## src/rtl/traffic_phase_ctrl_if.sv

```systemverilog
`default_nettype none
// ============================================================================
//  Module      : traffic_phase_ctrl_if
//  Description : Signal bundle for the N-phase intersection controller.
//                Carries the control inputs (mode, left_en, hold, emerg) and
//                the registered light/status outputs.
//                master modport : the side that drives the controls
//                slave  modport : the controller itself
//  Ports       : mode[1:0], left_en[NUM_PHASES], hold, emerg      (to slave)
//                phase_idx[PW], sub_state[3], cnt[TW],
//                left_green/green/yellow/red[NUM_PHASES],
//                emerg_active                                      (from slave)
//  Revision    : 1.0 - initial release
// ============================================================================
interface traffic_phase_ctrl_if #(
   parameter int NUM_PHASES = 4,
   parameter int TW         = 8
);
   localparam int PW = (NUM_PHASES > 1) ? $clog2(NUM_PHASES) : 1;

   logic [1:0]            mode;
   logic [NUM_PHASES-1:0] left_en;
   logic                  hold;
   logic                  emerg;

   logic [PW-1:0]         phase_idx;
   logic [2:0]            sub_state;
   logic [TW-1:0]         cnt;
   logic [NUM_PHASES-1:0] left_green;
   logic [NUM_PHASES-1:0] green;
   logic [NUM_PHASES-1:0] yellow;
   logic [NUM_PHASES-1:0] red;
   logic                  emerg_active;

   modport master (
      output mode, left_en, hold, emerg,
      input  phase_idx, sub_state, cnt, left_green, green, yellow, red,
             emerg_active
   );

   modport slave (
      input  mode, left_en, hold, emerg,
      output phase_idx, sub_state, cnt, left_green, green, yellow, red,
             emerg_active
   );
endinterface
`default_nettype wire

```

## src/rtl/traffic_phase_ctrl.sv

```systemverilog
`default_nettype none
// ============================================================================
//  Module      : traffic_phase_ctrl
//  Description : Round-robin N-phase signal controller. Each phase runs
//                LEFT (optional, per left_en) -> GO -> YELLOW -> ALLRED with
//                durations from a mode-selected table latched at phase start.
//                hold freezes state and timer; emerg forces a safe path to
//                all-red (PREEMPT) and overrides hold.
//  Ports       : clk   - clock
//                rst_n - synchronous active-low reset
//                bus   - traffic_phase_ctrl_if.slave (controls in, lights out)
//  Revision    : 1.0 - initial release
// ============================================================================
module traffic_phase_ctrl #(
   parameter int NUM_PHASES = 4,
   parameter int TW         = 8,
   parameter int T_LEFT_M0  = 15,
   parameter int T_GO_M0    = 25,
   parameter int T_LEFT_M1  = 25,
   parameter int T_GO_M1    = 45,
   parameter int T_LEFT_M2  = 35,
   parameter int T_GO_M2    = 60,
   parameter int T_YELLOW   = 5,
   parameter int T_ALLRED   = 2
) (
   input wire                   clk,
   input wire                   rst_n,
   traffic_phase_ctrl_if.slave  bus
);

   localparam int PW = (NUM_PHASES > 1) ? $clog2(NUM_PHASES) : 1;

   // Durations zero-extended to the timer width.
   localparam logic [TW-1:0] c_t_left_m0 = TW'(T_LEFT_M0);
   localparam logic [TW-1:0] c_t_go_m0   = TW'(T_GO_M0);
   localparam logic [TW-1:0] c_t_left_m1 = TW'(T_LEFT_M1);
   localparam logic [TW-1:0] c_t_go_m1   = TW'(T_GO_M1);
   localparam logic [TW-1:0] c_t_left_m2 = TW'(T_LEFT_M2);
   localparam logic [TW-1:0] c_t_go_m2   = TW'(T_GO_M2);
   localparam logic [TW-1:0] c_t_yellow  = TW'(T_YELLOW);
   localparam logic [TW-1:0] c_t_allred  = TW'(T_ALLRED);
   localparam logic [TW-1:0] c_cnt_one   = TW'(1);

   localparam logic [PW-1:0]         c_last_phase = PW'(NUM_PHASES - 1);
   localparam logic [PW-1:0]         c_phase_one  = PW'(1);
   localparam logic [NUM_PHASES-1:0] c_phase_bit0 = NUM_PHASES'(1);

   typedef enum logic [2:0] {
      ST_INIT    = 3'd0,
      ST_LEFT    = 3'd1,
      ST_GO      = 3'd2,
      ST_YELLOW  = 3'd3,
      ST_ALLRED  = 3'd4,
      ST_PREEMPT = 3'd5
   } state_e;

   // -------------------------------------------------------------------------
   // Registers
   // -------------------------------------------------------------------------
   state_e                state_q,        state_d;
   logic [PW-1:0]         phase_q,        phase_d;
   logic [TW-1:0]         cnt_q,          cnt_d;
   logic [1:0]            mode_q,         mode_d;
   logic                  emerg_active_q, emerg_active_d;
   logic [NUM_PHASES-1:0] left_green_q,   left_green_d;
   logic [NUM_PHASES-1:0] green_q,        green_d;
   logic [NUM_PHASES-1:0] yellow_q,       yellow_d;
   logic [NUM_PHASES-1:0] red_q,          red_d;

   // -------------------------------------------------------------------------
   // Helpers
   // -------------------------------------------------------------------------
   function automatic logic [TW-1:0] f_left_dur(input logic [1:0] m);
      case (m)
         2'd1:    f_left_dur = c_t_left_m1;
         2'd2:    f_left_dur = c_t_left_m2;
         default: f_left_dur = c_t_left_m0;
      endcase
   endfunction

   function automatic logic [TW-1:0] f_go_dur(input logic [1:0] m);
      case (m)
         2'd1:    f_go_dur = c_t_go_m1;
         2'd2:    f_go_dur = c_t_go_m2;
         default: f_go_dur = c_t_go_m0;
      endcase
   endfunction

   logic [1:0]            w_mode_in;
   logic [PW-1:0]         w_next_phase;
   logic [PW-1:0]         w_start_phase;
   logic                  w_start_left;
   logic                  w_freeze;
   logic                  w_last;
   logic                  w_begin_phase;
   logic [NUM_PHASES-1:0] w_phase_bit;

   // Mode 3 is folded into mode 0 before it is ever stored.
   assign w_mode_in    = (bus.mode == 2'd3) ? 2'd0 : bus.mode;
   // Explicit wrap so non-power-of-two phase counts work.
   assign w_next_phase = (phase_q == c_last_phase) ? '0 : (phase_q + c_phase_one);
   // INIT starts the current phase (0); ALLRED expiry starts the next one.
   assign w_start_phase = (state_q == ST_INIT) ? phase_q : w_next_phase;
   assign w_start_left  = bus.left_en[w_start_phase];
   // emerg always overrides hold.
   assign w_freeze = bus.hold & ~bus.emerg;
   // Treating 0 like 1 guarantees the timer can never wrap below zero.
   assign w_last   = (cnt_q <= c_cnt_one);

   // -------------------------------------------------------------------------
   // Next-state / next-output logic
   // -------------------------------------------------------------------------
   always_comb begin
      state_d        = state_q;
      phase_d        = phase_q;
      cnt_d          = cnt_q;
      mode_d         = mode_q;
      emerg_active_d = emerg_active_q;
      w_begin_phase  = 1'b0;

      case (state_q)
         ST_INIT: begin
            // emerg is not examined here; the first LEFT/GO cycle reacts.
            w_begin_phase = 1'b1;
         end

         ST_LEFT, ST_GO: begin
            if (bus.emerg) begin
               state_d        = ST_YELLOW;
               cnt_d          = c_t_yellow;
               emerg_active_d = 1'b1;
            end else if (!bus.hold) begin
               if (!w_last) begin
                  cnt_d = cnt_q - c_cnt_one;
               end else if (state_q == ST_LEFT) begin
                  // GO keeps using the mode latched at phase start.
                  state_d = ST_GO;
                  cnt_d   = f_go_dur(mode_q);
               end else begin
                  state_d = ST_YELLOW;
                  cnt_d   = c_t_yellow;
               end
            end
         end

         ST_YELLOW: begin
            if (!w_freeze) begin
               if (!w_last) begin
                  cnt_d = cnt_q - c_cnt_one;
               end else begin
                  state_d = ST_ALLRED;
                  cnt_d   = c_t_allred;
               end
            end
         end

         ST_ALLRED: begin
            if (!w_freeze) begin
               if (!w_last) begin
                  cnt_d = cnt_q - c_cnt_one;
               end else if (bus.emerg) begin
                  state_d        = ST_PREEMPT;
                  cnt_d          = '0;
                  emerg_active_d = 1'b1;
               end else begin
                  w_begin_phase = 1'b1;
               end
            end
         end

         ST_PREEMPT: begin
            // Held purely by emerg; hold has no effect here.
            cnt_d = '0;
            if (!bus.emerg) begin
               state_d = ST_ALLRED;
               cnt_d   = c_t_allred;
            end
         end

         default: begin
            state_d = ST_INIT;
            cnt_d   = '0;
         end
      endcase

      // Phase start: latch mode, sample left_en, choose first sub-state.
      if (w_begin_phase) begin
         phase_d        = w_start_phase;
         mode_d         = w_mode_in;
         emerg_active_d = 1'b0;
         if (w_start_left) begin
            state_d = ST_LEFT;
            cnt_d   = f_left_dur(w_mode_in);
         end else begin
            state_d = ST_GO;
            cnt_d   = f_go_dur(w_mode_in);
         end
      end

      // Lights are decoded from the next state so they come straight from flops.
      w_phase_bit  = c_phase_bit0 << phase_d;
      left_green_d = (state_d == ST_LEFT)   ? w_phase_bit : '0;
      green_d      = (state_d == ST_GO)     ? w_phase_bit : '0;
      yellow_d     = (state_d == ST_YELLOW) ? w_phase_bit : '0;
      red_d        = ~(left_green_d | green_d | yellow_d);
   end

   // -------------------------------------------------------------------------
   // State register
   // -------------------------------------------------------------------------
   always_ff @(posedge clk) begin
      if (!rst_n) begin
         state_q        <= ST_INIT;
         phase_q        <= '0;
         cnt_q          <= '0;
         mode_q         <= 2'd0;
         emerg_active_q <= 1'b0;
         left_green_q   <= '0;
         green_q        <= '0;
         yellow_q       <= '0;
         red_q          <= '1;
      end else begin
         state_q        <= state_d;
         phase_q        <= phase_d;
         cnt_q          <= cnt_d;
         mode_q         <= mode_d;
         emerg_active_q <= emerg_active_d;
         left_green_q   <= left_green_d;
         green_q        <= green_d;
         yellow_q       <= yellow_d;
         red_q          <= red_d;
      end
   end

   // -------------------------------------------------------------------------
   // Outputs
   // -------------------------------------------------------------------------
   assign bus.phase_idx    = phase_q;
   assign bus.sub_state    = state_q;
   assign bus.cnt          = cnt_q;
   assign bus.left_green   = left_green_q;
   assign bus.green        = green_q;
   assign bus.yellow       = yellow_q;
   assign bus.red          = red_q;
   assign bus.emerg_active = emerg_active_q;

endmodule
`default_nettype wire

```

## src/flat_wrapper.sv

```systemverilog
// flat-port wrapper written by rule: the top's interface ports become plain ports
module traffic_phase_ctrl_flat 
#(
   parameter int NUM_PHASES = 4,
   parameter int TW         = 8,
   parameter int T_LEFT_M0  = 15,
   parameter int T_GO_M0    = 25,
   parameter int T_LEFT_M1  = 25,
   parameter int T_GO_M1    = 45,
   parameter int T_LEFT_M2  = 35,
   parameter int T_GO_M2    = 60,
   parameter int T_YELLOW   = 5,
   parameter int T_ALLRED   = 2
)
  (clk, rst_n, bus_mode, bus_left_en, bus_hold, bus_emerg, bus_phase_idx, bus_sub_state, bus_cnt, bus_left_green, bus_green, bus_yellow, bus_red, bus_emerg_active);
  traffic_phase_ctrl_if #(.NUM_PHASES(NUM_PHASES), .TW(TW)) bus_i ();
  input wire clk;
  input wire rst_n;
  input wire logic [$bits(bus_i.mode)-1:0] bus_mode;
  input wire logic [$bits(bus_i.left_en)-1:0] bus_left_en;
  input wire logic [$bits(bus_i.hold)-1:0] bus_hold;
  input wire logic [$bits(bus_i.emerg)-1:0] bus_emerg;
  output wire logic [$bits(bus_i.phase_idx)-1:0] bus_phase_idx;
  output wire logic [$bits(bus_i.sub_state)-1:0] bus_sub_state;
  output wire logic [$bits(bus_i.cnt)-1:0] bus_cnt;
  output wire logic [$bits(bus_i.left_green)-1:0] bus_left_green;
  output wire logic [$bits(bus_i.green)-1:0] bus_green;
  output wire logic [$bits(bus_i.yellow)-1:0] bus_yellow;
  output wire logic [$bits(bus_i.red)-1:0] bus_red;
  output wire logic [$bits(bus_i.emerg_active)-1:0] bus_emerg_active;
  assign bus_i.mode = bus_mode;
  assign bus_i.left_en = bus_left_en;
  assign bus_i.hold = bus_hold;
  assign bus_i.emerg = bus_emerg;
  assign bus_phase_idx = bus_i.phase_idx;
  assign bus_sub_state = bus_i.sub_state;
  assign bus_cnt = bus_i.cnt;
  assign bus_left_green = bus_i.left_green;
  assign bus_green = bus_i.green;
  assign bus_yellow = bus_i.yellow;
  assign bus_red = bus_i.red;
  assign bus_emerg_active = bus_i.emerg_active;
  traffic_phase_ctrl #(.NUM_PHASES(NUM_PHASES), .TW(TW), .T_LEFT_M0(T_LEFT_M0), .T_GO_M0(T_GO_M0), .T_LEFT_M1(T_LEFT_M1), .T_GO_M1(T_GO_M1), .T_LEFT_M2(T_LEFT_M2), .T_GO_M2(T_GO_M2), .T_YELLOW(T_YELLOW), .T_ALLRED(T_ALLRED)) u_core (.clk(clk), .rst_n(rst_n), .bus(bus_i));
endmodule
```

## config.mk

```make
export PLATFORM = asap7
export DESIGN_NAME = traffic_phase_ctrl_flat
export DESIGN_NICKNAME = d
export VERILOG_FILES = /design/src/rtl/traffic_phase_ctrl_if.sv /design/src/rtl/traffic_phase_ctrl.sv /design/src/flat_wrapper.sv
export SDC_FILE = /design/constraint.sdc
export NUM_CORES = 1
export LEC_CHECK = 0
export ABC_CLOCK_PERIOD_IN_PS = 200
export BUFFER_PORTS_ARGS = -buffer_cell BUFx2_ASAP7_75t_R
export CORE_UTILIZATION = 40
export CORNER = BC
export DETAILED_ROUTE_END_ITERATION = 6
export PLACE_DENSITY = 0.73
export SLEW_MARGIN = 40
export SYNTH_ARGS = -nofsm -noshare
export SYNTH_HDL_FRONTEND = slang
export SYNTH_SLANG_ARGS = --single-unit
```

## constraint.sdc

```tcl
# times in ps, capacitances in fF
create_clock -name clk -period 200 [get_ports clk]
set_input_delay 40 -clock clk [delete_from_list [all_inputs] [get_ports clk]]
set_output_delay 40 -clock clk [all_outputs]
set_load 1 [all_outputs]
```

==> results of run 1 <==
==> worst max-delay path, stage by stage (launching register included) <==
cell                  delay [ps]
DFFHQNx2_ASAP7_75t_R          56
NAND3x1_ASAP7_75t_R           30
AND4x2_ASAP7_75t_R            28
OR4x1_ASAP7_75t_R             16
OR2x2_ASAP7_75t_R             23
XOR2x2_ASAP7_75t_R            26
OA21x2_ASAP7_75t_R            15
==> final cells by class <==
| class | instances | area, sq um | share of cell area (%) |
|---|---|---|---|
| timing repair buffer | 88 | 7.57 | 19.1 |
| sequential | 32 | 9.37 | 23.6 |
| clock buffer | 7 | 0.831 | 2.09 |
| clock inverter | 1 | 0.102 | 0.257 |
| multi-input combinational | 158 | 18.2 | 45.9 |
| inverter | 40 | 1.81 | 4.55 |
| tap | 62 | 1.81 | 4.55 |
==> state kept, by name (all words and copies together) (netlist names) <==
register                 cells
u_core.bus.cnt               8
u_core.bus.green             4
u_core.bus.left_green        4
u_core.bus.red               4
u_core.bus.yellow            4
u_core.bus.sub_state         3
u_core.bus.phase_idx         2
u_core.mode_q                2
u_core.bus.emerg_active      1
==> cells by family (layout without fill, tap and decap cells) <==
family | Yosys count | in the layout | synth area share (%)
compound gates | 60 | 60 | 23.8
fa+ha+maj | 1 | 1 | 0.436
xor+xnor | 10 | 10 | 5.43
flops | 32 | 32 | 31.0
buf+inv | 51 | 136 | 9.60
simple gates | 87 | 87 | 29.7
==> layout by cell type (no fill, tap or decap), types with 9 or more instances in the layout <==
cell / instances
NAND2x1_ASAP7_75t_R: 12
BUFx3_ASAP7_75t_R: 41
AND4x1_ASAP7_75t_R: 9
OA21x2_ASAP7_75t_R: 16
AND3x1_ASAP7_75t_R: 11
AO21x1_ASAP7_75t_R: 10
INVx1_ASAP7_75t_R: 36
AND2x2_ASAP7_75t_R: 16
BUFx2_ASAP7_75t_R: 44
DFFHQNx1_ASAP7_75t_R: 29
==> metrics by stage <==
| stage | utilization [%] | cell area (sq um) | hold WS [ps] |
|---|---|---|---|
| floorplan | - | 30.2 | 44.5 |
| global placement | 52.5 | 37.9 | 51.8 |
| detailed placement | 52.5 | 37.9 | 51.9 |
| CTS | 54.5 | 39.4 | 28.2 |
| global route | 54.9 | 39.7 | 27.8 |
| finish | 54.9 | 39.7 | 28.8 |
==> report_power, final <==
part / leakage [nW] / total (mW) / switching, mW / internal (mW)
Clock: 0.756 / 0.197 / 0.0917 / 0.105
Sequential: 5.21 / 0.374 / 0.0463 / 0.328
Combinational: 22.0 / 1.23 / 0.556 / 0.673
Total: 28.0 / 1.80 / 0.694 / 1.11
==> routing by layer <==
layer / wire length [um] / part of all wire, % / global-route usage, %
M7: 0 / 0 / 0
M6: 0 / 0 / 0
M5: 19 / 3.0 / 2.14
M4: 64 / 10 / 2.42
M3: 297 / 47 / 13.4
M2: 253 / 40 / 16.3
==> what timing repair did <==
action / in CTS / in global routing
setup endpoints to repair: 9 / 19
gates resized for setup: 7 / 5
pin swaps: 6 / 11
hold buffers: 0 / 0
setup buffers: 3 / 1
cloned: 0 / 0
==> worst min-delay path by stage <==
stage,startpoint,end,depth (start not counted)
floorplan,rst_n,u_core.bus.phase_idx[0],1
global placement,u_core.bus.emerg_active,u_core.bus.emerg_active,2
detailed placement,u_core.bus.emerg_active,u_core.bus.emerg_active,2
CTS,rst_n,u_core.bus.sub_state[2],2
global route,rst_n,u_core.bus.sub_state[2],2
finish,rst_n,u_core.bus.sub_state[2],2
==> impl_metrics.ini, run 1 <==
[finish]
fillers = 386
finish.net_count = 335
post_route_cells_drive_above_1_share_pct = 54.3
n_antenna_cell = 0
area_growth_pct = 32.0
layout.cells.non_filler = 388

[pwr]
design_power_total_mw = 1.80
p_leak_nw = 28.0
ir_worst_vdd_uv = 8280
power_per_cell_area_nw_per_um2 = 45300

[clocking]
clk_transition_reported_paths_ps = 24
clock_sink_count = 32
clock_tree.buffer_depth = 2
worstSkewPairLatency_ps = 38
tritoncts = done
clockRootBuffer = BUFx2_ASAP7_75t_R
cts_buffers = 5
ctsHtreeMaxLevel = 2

[setup_path]
timing_worst_setup_path_type = reg -> reg
worst_setup_path_end = u_core.bus.cnt[2]
worst-r2r-cell-count = 6
worst_setup_path_startpoint = u_core.bus.sub_state[2]
cp.arrival_ps = 234
type_of_origin_of_the_critical_path = flip-flop
r2r_start = u_core.bus.sub_state[2]
r2r_setup_slack_ps = -2
rr_endpoint = u_core.bus.cnt[2]
highest_fanout_seen_on_the_critical_path = 6
critPathRequiredTime_ps = 231
timing.critical_path.to_type = flip-flop

[die]
start_util_pct = 41.6
dieWidth_um = 10.7
placeableCoreArea_sq_um = 72.3
placement_rows = 31
floorplan.die_area_sq_um = 114
io_pins = 40
chipHeight_um = 10.7

[timing]
hold_viol_final = 0
unrepaired_setup_endpoints_after_global_routing = true
max_freq_ghz = 4.95
min_period_over_period_pct = 101
final.setup.tns_ps = -5.82
worstMarginPinSlew_ps = 59.4
setup_viol_count_final = 4
max-slew-margin-rel_pct = 81.4
finalWorstSetupSlack_ps = -2.07
finalClockSkew_ps = 3.24
drv_slew = 0
post-route-min-period_ps = 202

[placement]
port_buffers = 39
post-place-ws_ps = -6.28
gp_congestion = 0.580
placedCellCount = 376
dp_hpwl_um = 507

[detailed_routing]
postRouteAntennaNets = 0
first_pass_iters = 3
vias = 2409
routed_wirelength_um = 634
vias_per_cell = 6.21
route.detailed.drc = 0
drtIter0Drc = 51
routedWlPerCell_um = 1.63

[global_routing]
grt_start_max_net_pins = 15
global_route.overflow_total = 0
number_of_global_route_vias_before_repair = 2230
grt_first_pass_wirelength_um = 1030
gr-usage-all-layers_pct = 7.02

[synthesis]
syn_area_sq_um = 30.1
synth-seq-cells = 32
synth_top_cells_by_count = INVx1_ASAP7_75t_R (36), DFFHQNx1_ASAP7_75t_R (32), AND2x2_ASAP7_75t_R (17), OA21x2_ASAP7_75t_R (16), NAND2x1_ASAP7_75t_R (13)
synthesis.instances = 241
synthesized_netlist_net_count = 251
synth-seq-area-share_pct = 31.0
synth_largest_area_cell = DFFHQNx1_ASAP7_75t_R
synth.lib_cells_used.distinct = 44
avg_inst_size_synth_sq_um = 0.125
area_share_of_the_largest_cell_type_after_synthesis_pct = 31.0
async_flop_share_pct = 0
synthMostInstantiatedCell = INVx1_ASAP7_75t_R
synthTopCellsByArea = DFFHQNx1_ASAP7_75t_R (31%), OA21x2_ASAP7_75t_R (5.4%), INVx1_ASAP7_75t_R (5.2%)
synth.yosys.warnings = 1
synth_flop_cell = DFFHQNx1_ASAP7_75t_R

[flow_run]
max_cap_violations = 0

[outcome]
status = complete, but fails checks
failed_checks = negative setup slack

[hold_path]
worstHoldPathType = in -> reg
Power figures use the tool's default switching activity.
==> run 2, diff against run 1 <==
- CELL_PAD_IN_SITES_DETAIL_PLACEMENT: not set -> 1
- CELL_PAD_IN_SITES_GLOBAL_PLACEMENT: not set -> 1
- CTS_CLUSTER_DIAMETER: not set -> 15
- PLACE_DENSITY: 0.73 -> 0.87
==> run 2 against run 1 <==
Net effect: the flow still finishes with violations (negative setup slack); hold slack lost 1.4 ps; clock-buffer cell count stayed put; sequential share of layout area down 0.40 points; die area stayed put; clock power increased by 3%; register-to-register slack got worse by 3 ps; final cell count up 1.5%; critical path type unchanged; largest power group unchanged; highest routed layer unchanged.
==> impl_metrics.ini, run 2 (synthesis gave the netlist of run 1 again) <==
[finish]
layout.cells.most_common = BUFx3_ASAP7_75t_R
post_route_cells_drive_above_1_share_pct = 54.2
mostFrequentLayoutCells = BUFx3_ASAP7_75t_R (46), BUFx2_ASAP7_75t_R (44), INVx1_ASAP7_75t_R (36)
n_antenna_cell = 0
area_growth_pct = 33.7
finish.net_count = 341
number_of_flip_flops_in_the_largest_register = 8

[detailed_routing]
first_pass_iters = 3
route.m3.wl_um = 375
topRoutingLayerUsed = M5
route.m4.wl_um = 74
drtIter0Drc = 95
postRouteAntennaNets = 0
routedWlPerCell_um = 1.91
detailed_routing_wirelength_on_m2_um = 280
routed_wirelength_um = 751
vias = 2576
route.detailed.drc = 0
vias_per_cell = 6.54

[die]
placeableCoreArea_sq_um = 72.3
io_pins = 40
start_util_pct = 41.6
chipHeight_um = 10.7
dieWidth_um = 10.7
floorplan.die_area_sq_um = 114
placement_rows = 31

[global_routing]
grt_first_pass_wirelength_um = 1200
global_route.overflow_total = 0
gr-usage-all-layers_pct = 8.34
grt_start_max_net_pins = 15
number_of_global_route_vias_before_repair = 2496

[timing]
drv_slew = 0
post-route-min-period_ps = 205
max_freq_ghz = 4.88
max-slew-margin-rel_pct = 82.6
hold-worst-slack_ps = 27.5
worstMarginPinSlew_ps = 55.5
unrepaired_setup_endpoints_after_global_routing = true
hold_viol_final = 0
finalClockSkew_ps = 3.82
min_period_over_period_pct = 102
setup_viol_count_final = 11
finalWorstSetupSlack_ps = -4.95

[setup_path]
critPathRequiredTime_ps = 229
timing.critical_path.to_type = flip-flop
type_of_origin_of_the_critical_path = flip-flop
r2r_setup_slack_ps = -5
r2r_start = u_core.bus.sub_state[2]
worst-r2r-cell-count = 8
rr_endpoint = u_core.bus.cnt[5]
highest_fanout_seen_on_the_critical_path = 7
timing_worst_setup_path_type = reg -> reg
cp.arrival_ps = 234

[hold_path]
hold_depth = 2
worstHoldPathType = in -> reg
worst_hold_startpoint = rst_n
worst_hold_path.endpoint = u_core.bus.sub_state[2]

[pwr]
power.share.switching_pct = 39.0
intPower_mw = 1.12
ir_worst_vdd_uv = 7500
power_per_cell_area_nw_per_um2 = 45500
total_switching_power_mw = 0.715
clockPowerShare_pct = 11.0
p_comb_share_pct = 69.2
share_seq_of_total_power_pct = 19.8
p_leak_nw = 28.3
design_power_total_mw = 1.83

[clocking]
clockRootBuffer = BUFx2_ASAP7_75t_R
ctsHtreeMaxLevel = 2
clk_transition_reported_paths_ps = 27
clock_tree.buffer_depth = 2
worstSkewPairLatency_ps = 39
clock_sink_count = 32
holdBufCountCts = 0
cts_buffers = 5
tritoncts = done

[placement]
port_buffers = 39
gp_congestion = 0.519
dp_hpwl_um = 579

[flow_run]
max_cap_violations = 0

[outcome]
status = complete, but fails checks
failed_checks = negative setup slack
[run 2: changes by cell type in the layout (fill, tap and decap cells not counted), sizes merged]
| cell | change |
|---|---|
| BUF | +6 |
[run 2: final cells by class]
class / count / area [sq um]
timing repair buffer: 94 / 8.15
fill: 533 / 32.1
clock buffer: 7 / 0.831
clock inverter: 1 / 0.102
sequential: 32 / 9.33
tap: 62 / 1.81
inverter: 40 / 1.81
multi-input combinational: 158 / 18.2
[run 2: worst max-delay path by stage]
stage                     slack [ps]                     from                  endpoint
after global placement            -6  u_core.bus.sub_state[0]         u_core.bus.cnt[4]
after CTS                         -3        u_core.bus.cnt[4]  u_core.bus.left_green[3]
after global routing              -8        u_core.bus.cnt[4]         u_core.bus.cnt[5]
after detailed placement          -9        u_core.bus.cnt[4]       u_core.bus.green[1]
final                             -5  u_core.bus.sub_state[2]         u_core.bus.cnt[5]
after floorplan                   -5        u_core.bus.cnt[4]       u_core.bus.green[1]
[run 2: critical path: stages, from the launching register on]
cell and delay (ps):
DFFHQNx1_ASAP7_75t_R 50, BUFx3_ASAP7_75t_R 20, BUFx6f_ASAP7_75t_R 15, NAND2x1_ASAP7_75t_R 10, OR4x1_ASAP7_75t_R 28, AO32x1_ASAP7_75t_R 23
AND2x2_ASAP7_75t_R 14, OA211x2_ASAP7_75t_R 22, AOI221x1_ASAP7_75t_R 11
[run 2: power by group through the flow]
stage | clock network (mW) | logic, mW | registers, mW
finish | 0.202 | 1.27 | 0.363
global route | 0.211 | 1.31 | 0.365
CTS | 0.201 | 1.23 | 0.362
detailed placement | 0 | 1.19 | 0.372
global placement | 0 | 1.18 | 0.370
floorplan | 0 | 0.870 | 0.378
[run 2: per-layer routing]
layer / track usage [%] / vias to the layer above
M7: 0 / -
M6: 0 / 0
M5: 2.48 / 0
M4: 2.92 / 24
M3: 17.2 / 159
M2: 17.9 / 1389
M1: - / 1004
[run 2: repair_timing]
item / in CTS / in global routing
setup buffers: 4 / 4
endpoints found under the setup margin: 17 / 20
pin swaps: 11 / 2
resized for setup: 5 / 4
[run 2: metrics by stage]
stage | std cells | setup TNS (ps) | cell area (sq um) | setup WS [ps] | util, %
CTS | 390 | -15.3 | 39.7 | -2.78 | 55.0
finish | 394 | -35.7 | 40.2 | -4.95 | 55.6
global placement | 378 | -28.6 | 38.2 | -6.19 | 52.8
floorplan | 241 | -25.9 | 30.2 | -4.76 | -
global route | 394 | -103 | 40.2 | -8.34 | 55.6
detailed placement | 378 | -78.3 | 38.2 | -9.03 | 52.8
==> run 3, diff against run 2 <==
- ABC_AREA: not set -> 1
- PLACE_DENSITY: 0.87 -> 0.85
==> run 3 against run 2 <==
Net effect: the run still ends with negative setup slack unresolved; combinational power rose by 72%; via count rose by 14%; clock power rose by 13%; register-to-register slack got worse by 8 ps; critical path depth rose by 1; fmax fell by 3.7%; clock skew fell by 0.50 ps; synthesized area rose by 15%; power rose by 56%; synthesized cell count rose by 26%.
==> impl_metrics.ini, run 3 <==
[outcome]
status = complete, but fails checks
failed_checks = negative setup slack

[finish]
finish.net_count = 432
mostFrequentLayoutCells = BUFx3_ASAP7_75t_R (69), INVx1_ASAP7_75t_R (50), NOR2x1_ASAP7_75t_R (47)
final_design_area_no_fill_sq_um = 47.9
post_route_cells_drive_above_1_share_pct = 42.8
number_of_flip_flops_in_the_largest_register = 8
layout.cells.most_common = BUFx3_ASAP7_75t_R
layout.cells.non_filler = 491
area_growth_pct = 38.9
n_antenna_cell = 0
finalCoreUtilization_pct = 56.6

[flow_run]
max_cap_violations = 0

[setup_path]
crit_slowest_cell = DFFHQNx2_ASAP7_75t_R
timing_worst_setup_path_type = reg -> reg
r2r_start = u_core.bus.sub_state[0]
critical_path.most_common_cell = NAND2x2_ASAP7_75t_R
critPathRequiredTime_ps = 230
type_of_origin_of_the_critical_path = flip-flop
worst_setup_path_startpoint = u_core.bus.sub_state[0]
worst_setup_path_end = u_core.bus.yellow[0]
r2r_setup_slack_ps = -13
delay_of_the_slowest_cell_on_the_worst_path_ps = 55
worst-r2r-cell-count = 9
crit_path_cell_trace = NAND2x2, NOR2x2, NAND2x2, NAND2x1, AOI21x1, OAI21x1, NAND2x1, NAND2x2, NOR2x1
highest_fanout_seen_on_the_critical_path = 4
rr_endpoint = u_core.bus.yellow[0]
cp.arrival_ps = 243
timing.critical_path.to_type = flip-flop

[detailed_routing]
first_pass_iters = 2
route.detailed.drc = 0
routedWlPerCell_um = 1.82
vias_per_cell = 5.98
vias = 2936
routed_wirelength_um = 896
postRouteAntennaNets = 0
drtIter0Drc = 30

[synthesis]
synth.yosys.warnings = 1
synth_top_cells_by_count = INVx1_ASAP7_75t_R (59), NOR2x1_ASAP7_75t_R (50), DFFHQNx1_ASAP7_75t_R (32), NAND2x1_ASAP7_75t_R (31), OAI21x1_ASAP7_75t_R (28)
synthXorXnorAreaFrac_pct = 2.32
synthesized_netlist_net_count = 314
synth-compound-area-share_pct = 26.8
area_share_of_the_largest_cell_type_after_synthesis_pct = 27.0
synth_largest_area_cell = DFFHQNx1_ASAP7_75t_R
synthAdderAreaFrac_pct = 0
synthesis.instances = 304
synthTopCellsByArea = DFFHQNx1_ASAP7_75t_R (27%), NOR2x1_ASAP7_75t_R (13%), OAI21x1_ASAP7_75t_R (9.5%)
async_flop_share_pct = 0
synth_comb_area_leader = simple AND/OR/NAND/NOR gates
avg_inst_size_synth_sq_um = 0.114
simple_gate_area_share_of_the_yosys_netlist_pct = 32.7
synth_flop_cell = DFFHQNx1_ASAP7_75t_R
synth.lib_cells_used.distinct = 26
synthMostInstantiatedCell = INVx1_ASAP7_75t_R
syn_area_sq_um = 34.5
synth-seq-area-share_pct = 27.0
synth-seq-cells = 32

[timing]
worstMarginPinSlew_ps = 67.9
post-route-min-period_ps = 213
min_period_over_period_pct = 106
setup_viol_count_final = 26
hold_viol_final = 0
hold-worst-slack_ps = 26.7
finalClockSkew_ps = 3.32
drv_slew = 0
max_freq_ghz = 4.70
unrepaired_setup_endpoints_after_global_routing = true
finalWorstSetupSlack_ps = -12.9
final.setup.tns_ps = -253
max-slew-margin-rel_pct = 78.8

[placement]
post-place-ws_ps = -14.0
placedCellCount = 471
placed_cell_area_sq_um = 44.9
dp_hpwl_um = 687
port_buffers = 39
gp_congestion = 0.578

[die]
placement_rows = 34
dieWidth_um = 11.3
start_util_pct = 40.7
io_pins = 40
placeableCoreArea_sq_um = 84.8
floorplan.die_area_sq_um = 127
chipHeight_um = 11.3

[global_routing]
grt_first_pass_wirelength_um = 1440
number_of_global_route_vias_before_repair = 3055
grt_start_max_net_pins = 12
global_route.overflow_total = 0
gr-usage-all-layers_pct = 9.13

[clocking]
clock_sink_count = 32
cts_buffers = 5
ctsHtreeMaxLevel = 2
tritoncts = done
clock_tree.buffer_depth = 2
clockRootBuffer = BUFx2_ASAP7_75t_R
worstSkewPairLatency_ps = 38
clk_transition_reported_paths_ps = 25

[pwr]
p_leak_nw = 31.7
design_power_total_mw = 2.86
power_per_cell_area_nw_per_um2 = 59700
ir_worst_vdd_uv = 12300

[hold_path]
worstHoldPathType = in -> reg
[run 3: changes by cell type after synthesis, sizes merged, moves of 5 or more]
| cell | previous run | this run |
|---|---|---|
| OA21 | 16 | 6 |
| AND4 | 12 | 0 |
| INV | 40 | 64 |
| AND2 | 18 | 7 |
| AOI211 | 0 | 5 |
| OA211 | 8 | 0 |
| AND3 | 18 | 6 |
| NOR2 | 8 | 53 |
| XNOR2 | 6 | 0 |
| NAND2 | 14 | 39 |
| AOI21 | 4 | 25 |
| OAI21 | 8 | 28 |
[run 3: power by group]
group / internal [mW] / switching [mW] / total [mW]
Combinational: 0.958 / 1.22 / 2.18
Clock: 0.136 / 0.0926 / 0.229
Sequential: 0.401 / 0.0542 / 0.455
Total: 1.50 / 1.37 / 2.86
[run 3: cells by family (layout without fill, tap and decap cells)]
group | after synthesis | after routing
xor+xnor | 5 | 5
compound gates | 81 | 81
buf+inv | 72 | 191
flops | 32 | 32
simple gates | 114 | 114
[run 3: worst min-delay path by stage]
stage / from / end / cells past startpoint
global placement: u_core.mode_q[0] / u_core.mode_q[0] / 1
CTS: rst_n / u_core.bus.emerg_active / 2
floorplan: u_core.mode_q[0] / u_core.mode_q[0] / 1
detailed placement: u_core.mode_q[0] / u_core.mode_q[0] / 1
global route: rst_n / u_core.bus.emerg_active / 2
finish: rst_n / u_core.bus.emerg_active / 2
[run 3: per-layer routing]
layer	track usage, %	routed length, um
M2	18.3	322
M3	20.7	487
M4	1.94	53
M5	2.85	34
M6	0	0
M7	0	0
[run 3: area by class of cell]
class / count / area, sq um
clock inverters: 1 / 0.0729
inverters: 64 / 3.05
multi-input cells: 200 / 22.0
well taps: 68 / 1.98
flip-flops and latches: 32 / 9.36
fillers: 661 / 36.8
clock buffers: 7 / 1.04
repair buffers: 119 / 10.5
[run 3: worst max-delay path, delay by kind of cell (launching register included)]
kind	cells	cell delay (ps)
AOI/OAI and AO/OA	2	36
DFF	1	55
and+or+nand+nor	7	110
[run 3: what timing repair did]
item,in CTS,in global routing
setup buffers,6,6
endpoints found under the hold margin,0,0
pin swaps,10,20
setup endpoints to repair,26,26
hold buffers,0,0
resized for setup,9,9
